**config.mk**
```make
export PLATFORM = ihp-sg13g2
export DESIGN_NAME = multi_cycle_main_fsm
export DESIGN_NICKNAME = d
export VERILOG_FILES = /design/src/rtl/multi_cycle_main_fsm.sv
export SDC_FILE = /design/constraint.sdc
export NUM_CORES = 1
export LEC_CHECK = 0
export BUFFER_PORTS_ARGS = -buffer_cell sg13g2_buf_2
export CAP_MARGIN = 20
export CELL_PAD_IN_SITES_DETAIL_PLACEMENT = 0
export CELL_PAD_IN_SITES_GLOBAL_PLACEMENT = 1
export CORE_MARGIN = 25
export CORE_UTILIZATION = 42
export CTS_CLUSTER_SIZE = 4
export DETAILED_ROUTE_END_ITERATION = 12
export PLACE_DENSITY_LB_ADDON = 0.1
export SYNTH_ARGS = -nofsm -noshare
export SYNTH_HDL_FRONTEND = slang
export SYNTH_SLANG_ARGS = --single-unit
```
**constraint.sdc**
```tcl
create_clock -name clk -period 1.6 [get_ports clk]
set_clock_uncertainty 0.2 [all_clocks]
set_input_delay 0.32 -clock clk [delete_from_list [all_inputs] [get_ports clk]]
set_output_delay 0.32 -clock clk [all_outputs]
set_load 0.01 [all_outputs]
```
**src/rtl/multi_cycle_main_fsm.sv**
```systemverilog
// Main control FSM of the multi-cycle RV32I core.
// Define MULTI_CYCLE_MAIN_FSM_MEM_WAIT_EN to add the mem_ready handshake.
`timescale 1ns/1ps
module multi_cycle_main_fsm #(
  parameter int CNT_WIDTH    = 32,
  parameter bit TRAP_ILLEGAL = 1'b1
) (
  input  logic                 clk,
  input  logic                 reset,
  input  logic [6:0]           op,
  input  logic                 zero,
`ifdef MULTI_CYCLE_MAIN_FSM_MEM_WAIT_EN
  input  logic                 mem_ready,
`endif
  output logic                 pc_write,
  output logic                 ir_write,
  output logic                 adr_src,
  output logic                 mem_write,
  output logic                 reg_write,
  output logic [1:0]           alu_src_a,
  output logic [1:0]           alu_src_b,
  output logic [1:0]           alu_op,
  output logic [1:0]           result_src,
  output logic [1:0]           imm_src,
  output logic [3:0]           state,
  output logic [CNT_WIDTH-1:0] retired,
  output logic                 error
);

  typedef enum logic [3:0] {
    S_FETCH    = 4'd0,
    S_DECODE   = 4'd1,
    S_MEMADR   = 4'd2,
    S_MEMREAD  = 4'd3,
    S_MEMWB    = 4'd4,
    S_MEMWRITE = 4'd5,
    S_EXECUTER = 4'd6,
    S_EXECUTEI = 4'd7,
    S_ALUWB    = 4'd8,
    S_BEQ      = 4'd9,
    S_JAL      = 4'd10,
    S_ERROR    = 4'd15
  } state_e;

  localparam logic [6:0] OP_LW   = 7'b0000011;
  localparam logic [6:0] OP_SW   = 7'b0100011;
  localparam logic [6:0] OP_R    = 7'b0110011;
  localparam logic [6:0] OP_I    = 7'b0010011;
  localparam logic [6:0] OP_BEQ  = 7'b1100011;
  localparam logic [6:0] OP_JAL  = 7'b1101111;

  state_e               state_q, state_d;
  logic [CNT_WIDTH-1:0] retired_q, retired_d;
  logic                 mem_ok;

`ifdef MULTI_CYCLE_MAIN_FSM_MEM_WAIT_EN
  assign mem_ok = mem_ready;
`else
  assign mem_ok = 1'b1;
`endif

  always_ff @(posedge clk) begin
    if (reset) begin
      state_q   <= S_FETCH;
      retired_q <= '0;
    end else begin
      state_q   <= state_d;
      retired_q <= retired_d;
    end
  end

  always_comb begin
    state_d = state_q;
    case (state_q)
      S_FETCH:    if (mem_ok) state_d = S_DECODE;
      S_DECODE: begin
        case (op)
          OP_LW, OP_SW: state_d = S_MEMADR;
          OP_R:         state_d = S_EXECUTER;
          OP_I:         state_d = S_EXECUTEI;
          OP_BEQ:       state_d = S_BEQ;
          OP_JAL:       state_d = S_JAL;
          default:      state_d = TRAP_ILLEGAL ? S_ERROR : S_FETCH;
        endcase
      end
      S_MEMADR:   state_d = (op == OP_LW) ? S_MEMREAD : S_MEMWRITE;
      S_MEMREAD:  if (mem_ok) state_d = S_MEMWB;
      S_MEMWB:    state_d = S_FETCH;
      S_MEMWRITE: if (mem_ok) state_d = S_FETCH;
      S_EXECUTER: state_d = S_ALUWB;
      S_EXECUTEI: state_d = S_ALUWB;
      S_ALUWB:    state_d = S_FETCH;
      S_BEQ:      state_d = S_FETCH;
      S_JAL:      state_d = S_ALUWB;
      S_ERROR:    state_d = S_ERROR;
      default:    state_d = S_FETCH;
    endcase
  end

  // An instruction retires when control returns to FETCH; a held FETCH is not a return.
  always_comb begin
    retired_d = retired_q;
    if (state_q != S_FETCH && state_d == S_FETCH) begin
      retired_d = retired_q + CNT_WIDTH'(1);
    end
  end

  always_comb begin
    pc_write   = 1'b0;
    ir_write   = 1'b0;
    adr_src    = 1'b0;
    mem_write  = 1'b0;
    reg_write  = 1'b0;
    alu_src_a  = 2'b00;
    alu_src_b  = 2'b00;
    alu_op     = 2'b00;
    result_src = 2'b00;
    error      = 1'b0;
    case (state_q)
      S_FETCH: begin
        ir_write   = mem_ok;
        pc_write   = mem_ok;
        alu_src_b  = 2'b10;
        result_src = 2'b10;
      end
      S_DECODE: begin
        alu_src_a = 2'b01;
        alu_src_b = 2'b01;
      end
      S_MEMADR: begin
        alu_src_a = 2'b10;
        alu_src_b = 2'b01;
      end
      S_MEMREAD:  adr_src = 1'b1;
      S_MEMWB: begin
        result_src = 2'b01;
        reg_write  = 1'b1;
      end
      S_MEMWRITE: begin
        adr_src   = 1'b1;
        mem_write = 1'b1;
      end
      S_EXECUTER: begin
        alu_src_a = 2'b10;
        alu_op    = 2'b10;
      end
      S_EXECUTEI: begin
        alu_src_a = 2'b10;
        alu_src_b = 2'b01;
        alu_op    = 2'b10;
      end
      S_ALUWB:    reg_write = 1'b1;
      S_BEQ: begin
        alu_src_a = 2'b10;
        alu_op    = 2'b01;
        pc_write  = zero;
      end
      S_JAL: begin
        alu_src_a = 2'b01;
        alu_src_b = 2'b10;
        pc_write  = 1'b1;
      end
      S_ERROR:    error = 1'b1;
      default:    ;
    endcase
    if (reset) begin
      pc_write  = 1'b0;
      ir_write  = 1'b0;
      mem_write = 1'b0;
      reg_write = 1'b0;
    end
  end

  always_comb begin
    case (op)
      OP_SW:   imm_src = 2'b01;
      OP_BEQ:  imm_src = 2'b10;
      OP_JAL:  imm_src = 2'b11;
      default: imm_src = 2'b00;
    endcase
  end

  assign state   = state_q;
  assign retired = retired_q;

endmodule

```
==> results of run 1 <==
## logic make-up (layout without fill, tap and decap cells)
kind of cell	Yosys count	after routing	synth area share
xor+xnor	24	24	0.0869
compound gates	33	33	0.0778
mux	5	5	0.0226
buf+inv	26	123	0.0602
simple gates	137	137	0.311
other cells	1	36	0.00181
flops	36	36	0.440
## tightest hold or removal path, stage by stage (launching register included)
cell and delay, ps:
dfrbpq_1 200, o21ai_1 50, a21oi_1 50
## Yosys cell counts, types with 2 or more instances
| cell type | n | area [µm²] |
|---|---|---|
| or3_1 | 9 | 114 |
| nor3_1 | 14 | 127 |
| buf_8 | 3 | 70.8 |
| xnor2_1 | 23 | 334 |
| buf_1 | 10 | 72.6 |
| a22oi_1 | 2 | 21.7 |
| mux2_1 | 5 | 90.7 |
| nor2b_1 | 6 | 54.4 |
| nor4_1 | 12 | 131 |
| nand2b_1 | 5 | 45.4 |
| buf_4 | 3 | 43.5 |
| a21oi_1 | 16 | 145 |
| inv_1 | 10 | 54.4 |
| nand3_1 | 13 | 118 |
| nor2_1 | 41 | 298 |
| and4_1 | 2 | 29.0 |
| or4_1 | 2 | 29.0 |
| and2_1 | 4 | 36.3 |
| dfrbpq_1 | 36 | 1760 |
| nand2_1 | 15 | 109 |
| o21ai_1 | 13 | 118 |
| nand4_1 | 7 | 76.2 |
| or2_1 | 5 | 45.4 |
## path summary, 6_finish.rpt
check                                start                        to  slack (ps)  cells after the start
setup / recovery       state[0]$_SDFF_PP0_              alu_src_a[0]          80                      6
hold reg to reg   retired[28]$_SDFFE_PP0P_  retired[28]$_SDFFE_PP0P_         140                      2
setup reg to reg       state[2]$_SDFF_PP0_   retired[9]$_SDFFE_PP0P_          90                      7
hold / removal    retired[28]$_SDFFE_PP0P_  retired[28]$_SDFFE_PP0P_         140                      2
## what timing repair did
item,4_1_cts,5_1_grt
setup buffers,1,4
pin swaps,1,6
endpoints found under the setup margin,12,22
gates resized for setup,9,14
## state kept, by name, indices dropped and copies added (netlist names)
register and count:
retired 32, state 4
## stage by stage
| stage | instances | setup WS (ps) | hold WS [ps] | util | total power (W) |
|---|---|---|---|---|---|
| 3_5_place_dp | 376 | 83.0 | 121 | 0.533 | 0.00175 |
| 3_3_place_gp | 376 | 93.7 | 117 | 0.533 | 0.00174 |
| 2_1_floorplan | 297 | 126 | 125 | - | 0.00161 |
| 5_1_grt | 394 | -20.7 | 166 | 0.564 | 0.00234 |
| 4_1_cts | 390 | 12.5 | 140 | 0.554 | 0.00220 |
| 6_report | 394 | 77.8 | 137 | 0.564 | 0.00221 |
## layout make-up
cell class / instances / area [µm²]
Clock buffer: 9 / 131
Multi-Input combinational cell: 199 / 2020
Sequential cell: 36 / 1770
Fill cell: 538 / 4000
Clock inverter: 4 / 21.8
Tie cell: 36 / 261
Inverter: 10 / 59.9
Timing Repair Buffer: 100 / 900
## where the power goes
group,switching (W),internal [W]
clock,0.000220,0.000214
combinational,0.000266,0.000219
sequential,0.0000228,0.00127
## metal layers
metal,wire [µm],vias to the layer above,global-route usage
Metal3,3890,18,0.0897
Metal5,0,-,0
Metal1,-,1156,-
Metal4,66,0,0
Metal2,4430,892,0.137
==> results_dict.tcl, run 1 <==
set metrics [dict create \
    status "finished, final reports clean" \
    maxSlewViolCount 0 \
    wl_per_cell_um 21.3 \
    clk_latency_ps 230 \
    power_density_nw_per_um2 428 \
    drtAntennaViolNets 0 \
    clockRootBuffer "buf_4" \
    synth_area_um2 4010 \
    tightest_slew_ps 259 \
    syn_avg_cell_area_um2 15.3 \
    layout.nets 402 \
    startpoint_type "flip-flop" \
    final_cell_mix "66 x buf_2, 41 x nor2_1, 36 x tiehi" \
    place_congestion 0.546 \
    fin_crit_sh 0.951 \
    required_ps 1080 \
    cts_hold_buf 0 \
    clockBufferDepth 2 \
    place_area_um2 4890 \
    synth_ff_type "dfrbpq_1" \
    path_cells "buf_8 > buf_2 > nand2b_1 > mux2_1 > nor2_1 > buf_2" \
    drc 0 \
    die-area_um2 21800 \
    synth_cells 262 \
    drive_above_1_share 0.226 \
    via_count 2066 \
    antenna_found_initial 0 \
    leakage_nw 269 \
    htree_levels 3 \
    hold_viol 0 \
    max_clock_freq_ghz 0.657 \
    drtIter0Drc 105 \
    critical-path-max-stage-delay_ps 200 \
    critPathTopFamily "buffers and inverters" \
    grt_start_max_net_pins 9 \
    start_util 0.438 \
    yosys_warnings 1 \
    final.min_clock_period_ps 1520 \
    wirelength_um 8390 \
    path_class "flip-flop to primary output" \
    cts_buffers 9 \
    grt_pass1_vias 2107 \
    well_tap_count 0 \
    finalSetupViolCount 0 \
    area_growth_pct 28.8 \
    drv_fanout 0 \
    diodes 0 \
    path_max_fanout 7 \
    ios 62 \
    rows 25 \
    arrival_ps 1000 \
    clkSlewWorstSetupHoldPaths_ps 40 \
    crit_buf_inv 3 \
    vdd_ir_drop_max_mv 2.44 \
    setup_tns_ps 0 \
    core-area_um2 9160 \
    grt_first_pass_wirelength_um 13500 \
    dr.pass1.iters 4 \
    overflow 0 \
    rsz0062_at_grt "yes" \
    cts_tree "built" \
    dp_hpwl_um 6760 \
    final_area_um2 5170 \
    synth_seq_area_share 0.440 \
    relSlewSlack 0.897 \
    ys_ff_latch 36 \
    vias_per_cell 5.24 \
    grt_usage 0.0553 \
    final_common_cell "buf_2" \
    crit_top_cell "buf_2" \
    netlist-cell-type-count 29 \
    end_kind "primary output" \
    max-cap-violations 0 \
    die_x_um 148 \
    io_buffers 61 \
    hold_class "flip-flop to flip-flop" \
    crit_slowest_cell "dfrbpq_2" \
    cts_sinks 36 \
    die_h_um 148 \
]
Note: power is estimated with default switching activity, not from simulation.
==> inputs of run 2 (changes only) <==
--- a/config.mk
+++ b/config.mk
@@ -13,7 +13,8 @@
 export CORE_UTILIZATION = 42
 export CTS_CLUSTER_SIZE = 4
 export DETAILED_ROUTE_END_ITERATION = 12
-export PLACE_DENSITY_LB_ADDON = 0.1
+export PLACE_DENSITY = 0.85
+export RECOVER_POWER = 100
 export SYNTH_ARGS = -nofsm -noshare
 export SYNTH_HDL_FRONTEND = slang
 export SYNTH_SLANG_ARGS = --single-unit
==> results_dict.tcl, run 2 (synthesis results as in run 1) <==
set metrics [dict create \
    status "finished, final reports clean" \
    maxSlewViolCount 0 \
    die-area_um2 21800 \
    path_cells "buf_8 > buf_4 > xnor2_1 > o21ai_1 > and2_1 > buf_1" \
    switching_share 0.235 \
    setup_tns_ps 0 \
    diodes 0 \
    htree_levels 3 \
    cts_hold_buf 0 \
    clockBufferDepth 2 \
    drtAntennaViolNets 0 \
    place_area_um2 4860 \
    overflow 0 \
    crit_buf_inv 3 \
    critPathTopFamily "buffers and inverters" \
    io_buffers 61 \
    vdd_ir_drop_max_mv 2.15 \
    hold_class "input port to flip-flop" \
    start_util 0.438 \
    pwr-share-seq 0.584 \
    dp_slack_ps 107 \
    tightest_slew_ps 257 \
    wl_per_cell_um 22.3 \
    clk_latency_ps 230 \
    ios 62 \
    max_clock_freq_ghz 0.661 \
    p_comb_frac 0.223 \
    rr_endpoint "retired[17]$_SDFFE_PP0P_" \
    grt_pass1_vias 2105 \
    clockRootBuffer "buf_4" \
    startpoint_type "flip-flop" \
    arrival_ps 990 \
    dr.pass1.iters 4 \
    well_tap_count 0 \
    hold_viol 0 \
    end_kind "primary output" \
    path_class "flip-flop to primary output" \
    antenna_found_initial 0 \
    clkSlewWorstSetupHoldPaths_ps 40 \
    final_area_um2 5060 \
    leakage_nw 263 \
    wirelength_um 8680 \
    fill_cells 581 \
    area_growth_pct 26.3 \
    reg2regPathDepth 6 \
    p_int_w 0.00170 \
    clockPowerShare 0.193 \
    dp_hpwl_um 6970 \
    cts_buffers 9 \
    relSlewSlack 0.898 \
    wl_metal2_um 4790 \
    final.min_clock_period_ps 1510 \
    drtIter0Drc 112 \
    place_congestion 0.548 \
    final_cell_mix "72 x buf_1, 40 x nor2_1, 36 x tiehi" \
    die_x_um 148 \
    max-cap-violations 0 \
    setup_ws_ps 86.7 \
    rows 25 \
    whs_endpoint "state[2]$_SDFF_PP0_" \
    dr_wl_metal4_um 105 \
    drive_above_1_share 0.108 \
    grt_usage 0.0549 \
    grt_first_pass_wirelength_um 13300 \
    largest_reg_flops 32 \
    final_common_cell "buf_1" \
    fin_crit_sh 0.946 \
    p_switching_w 0.000521 \
    min-delay-start "reset" \
    holdPathStages 2 \
    cts_sinks 36 \
    drv_fanout 0 \
    via_count 2022 \
    drc 0 \
    crit_slowest_cell "dfrbpq_1" \
    core-area_um2 9160 \
    cts_tree "built" \
    required_ps 1080 \
    critical-path-max-stage-delay_ps 210 \
    grt_start_max_net_pins 9 \
    rsz0062_at_grt "no" \
    layout.nets 397 \
    dr_wl_metal3_um 3790 \
    path_max_fanout 7 \
    power_density_nw_per_um2 439 \
    die_h_um 148 \
    r2r_start "state[2]$_SDFF_PP0_" \
    vias_per_cell 5.20 \
    finalSetupViolCount 0 \
    reg2reg_slack_ps 100 \
]
## run 2: changes by cell type in the layout (fill, tap and decap cells not counted)
cell / delta
nor2_1: -1
nand2b_1: -1
buf_1: +43
buf_8: +1
dfrbpq_2: -1
nand2b_2: +1
nor2_2: +1
buf_2: -49
dfrbpq_1: +1
## run 2: stage by stage
stage / hold slack, ps / std cells / utilization / power (W)
after global placement: 114 / 374 / 0.531 / 0.00175
after CTS: 73.8 / 387 / 0.551 / 0.00220
after detailed placement: 127 / 374 / 0.531 / 0.00175
after floorplan: 125 / 297 / - / 0.00161
final: 82.7 / 389 / 0.553 / 0.00222
after global routing: 73.6 / 389 / 0.553 / 0.00233
## run 2: cell type report
| cell class | instances | area, µm² | area share |
|---|---|---|---|
| multi-input cells | 199 | 2030 | 0.401 |
| inverters | 10 | 59.9 | 0.0118 |
| clock buffers | 9 | 131 | 0.0258 |
| clock inverters | 4 | 21.8 | 0.00430 |
| repair buffers | 95 | 791 | 0.156 |
| flip-flops and latches | 36 | 1770 | 0.349 |
| tie cells | 36 | 261 | 0.0516 |
## run 2: how the worst max path moves through the flow
stage	cells past startpoint	end	slack [ps]	from
4_1_cts	6	pc_write	0.4	state[2]$_SDFF_PP0_
3_5_place_dp	6	retired[17]$_SDFFE_PP0P_	110	state[2]$_SDFF_PP0_
6_report	6	alu_src_b[0]	90	state[0]$_SDFF_PP0_
3_3_place_gp	6	retired[23]$_SDFFE_PP0P_	120	retired[4]$_SDFFE_PP0P_
5_1_grt	4	ir_write	2	state[2]$_SDFF_PP0_
2_1_floorplan	7	retired[18]$_SDFFE_PP0P_	130	retired[7]$_SDFFE_PP0P_
## run 2: per-layer routing
layer	up-vias	global-route usage	share of wire
Metal2	859	0.139	0.55
Metal3	22	0.0864	0.44
Metal4	0	0	0.012
Metal1	1141	-	-
Metal5	-	0	0
## run 2: power by group through the flow
| stage | Combinational, W | Clock, W | Sequential (W) |
|---|---|---|---|
| floorplan | 0.000298 | 0 | 0.00131 |
| global placement | 0.000444 | 0 | 0.00130 |
| detailed placement | 0.000447 | 0 | 0.00130 |
| CTS | 0.000465 | 0.000445 | 0.00129 |
| global route | 0.000545 | 0.000487 | 0.00130 |
| finish | 0.000495 | 0.000429 | 0.00130 |
## run 2: repair_timing
item                       CTS  global route
pin swaps                    0             3
setup endpoints to repair    6            11
setup buffers                0             2
gates resized for setup      8            16
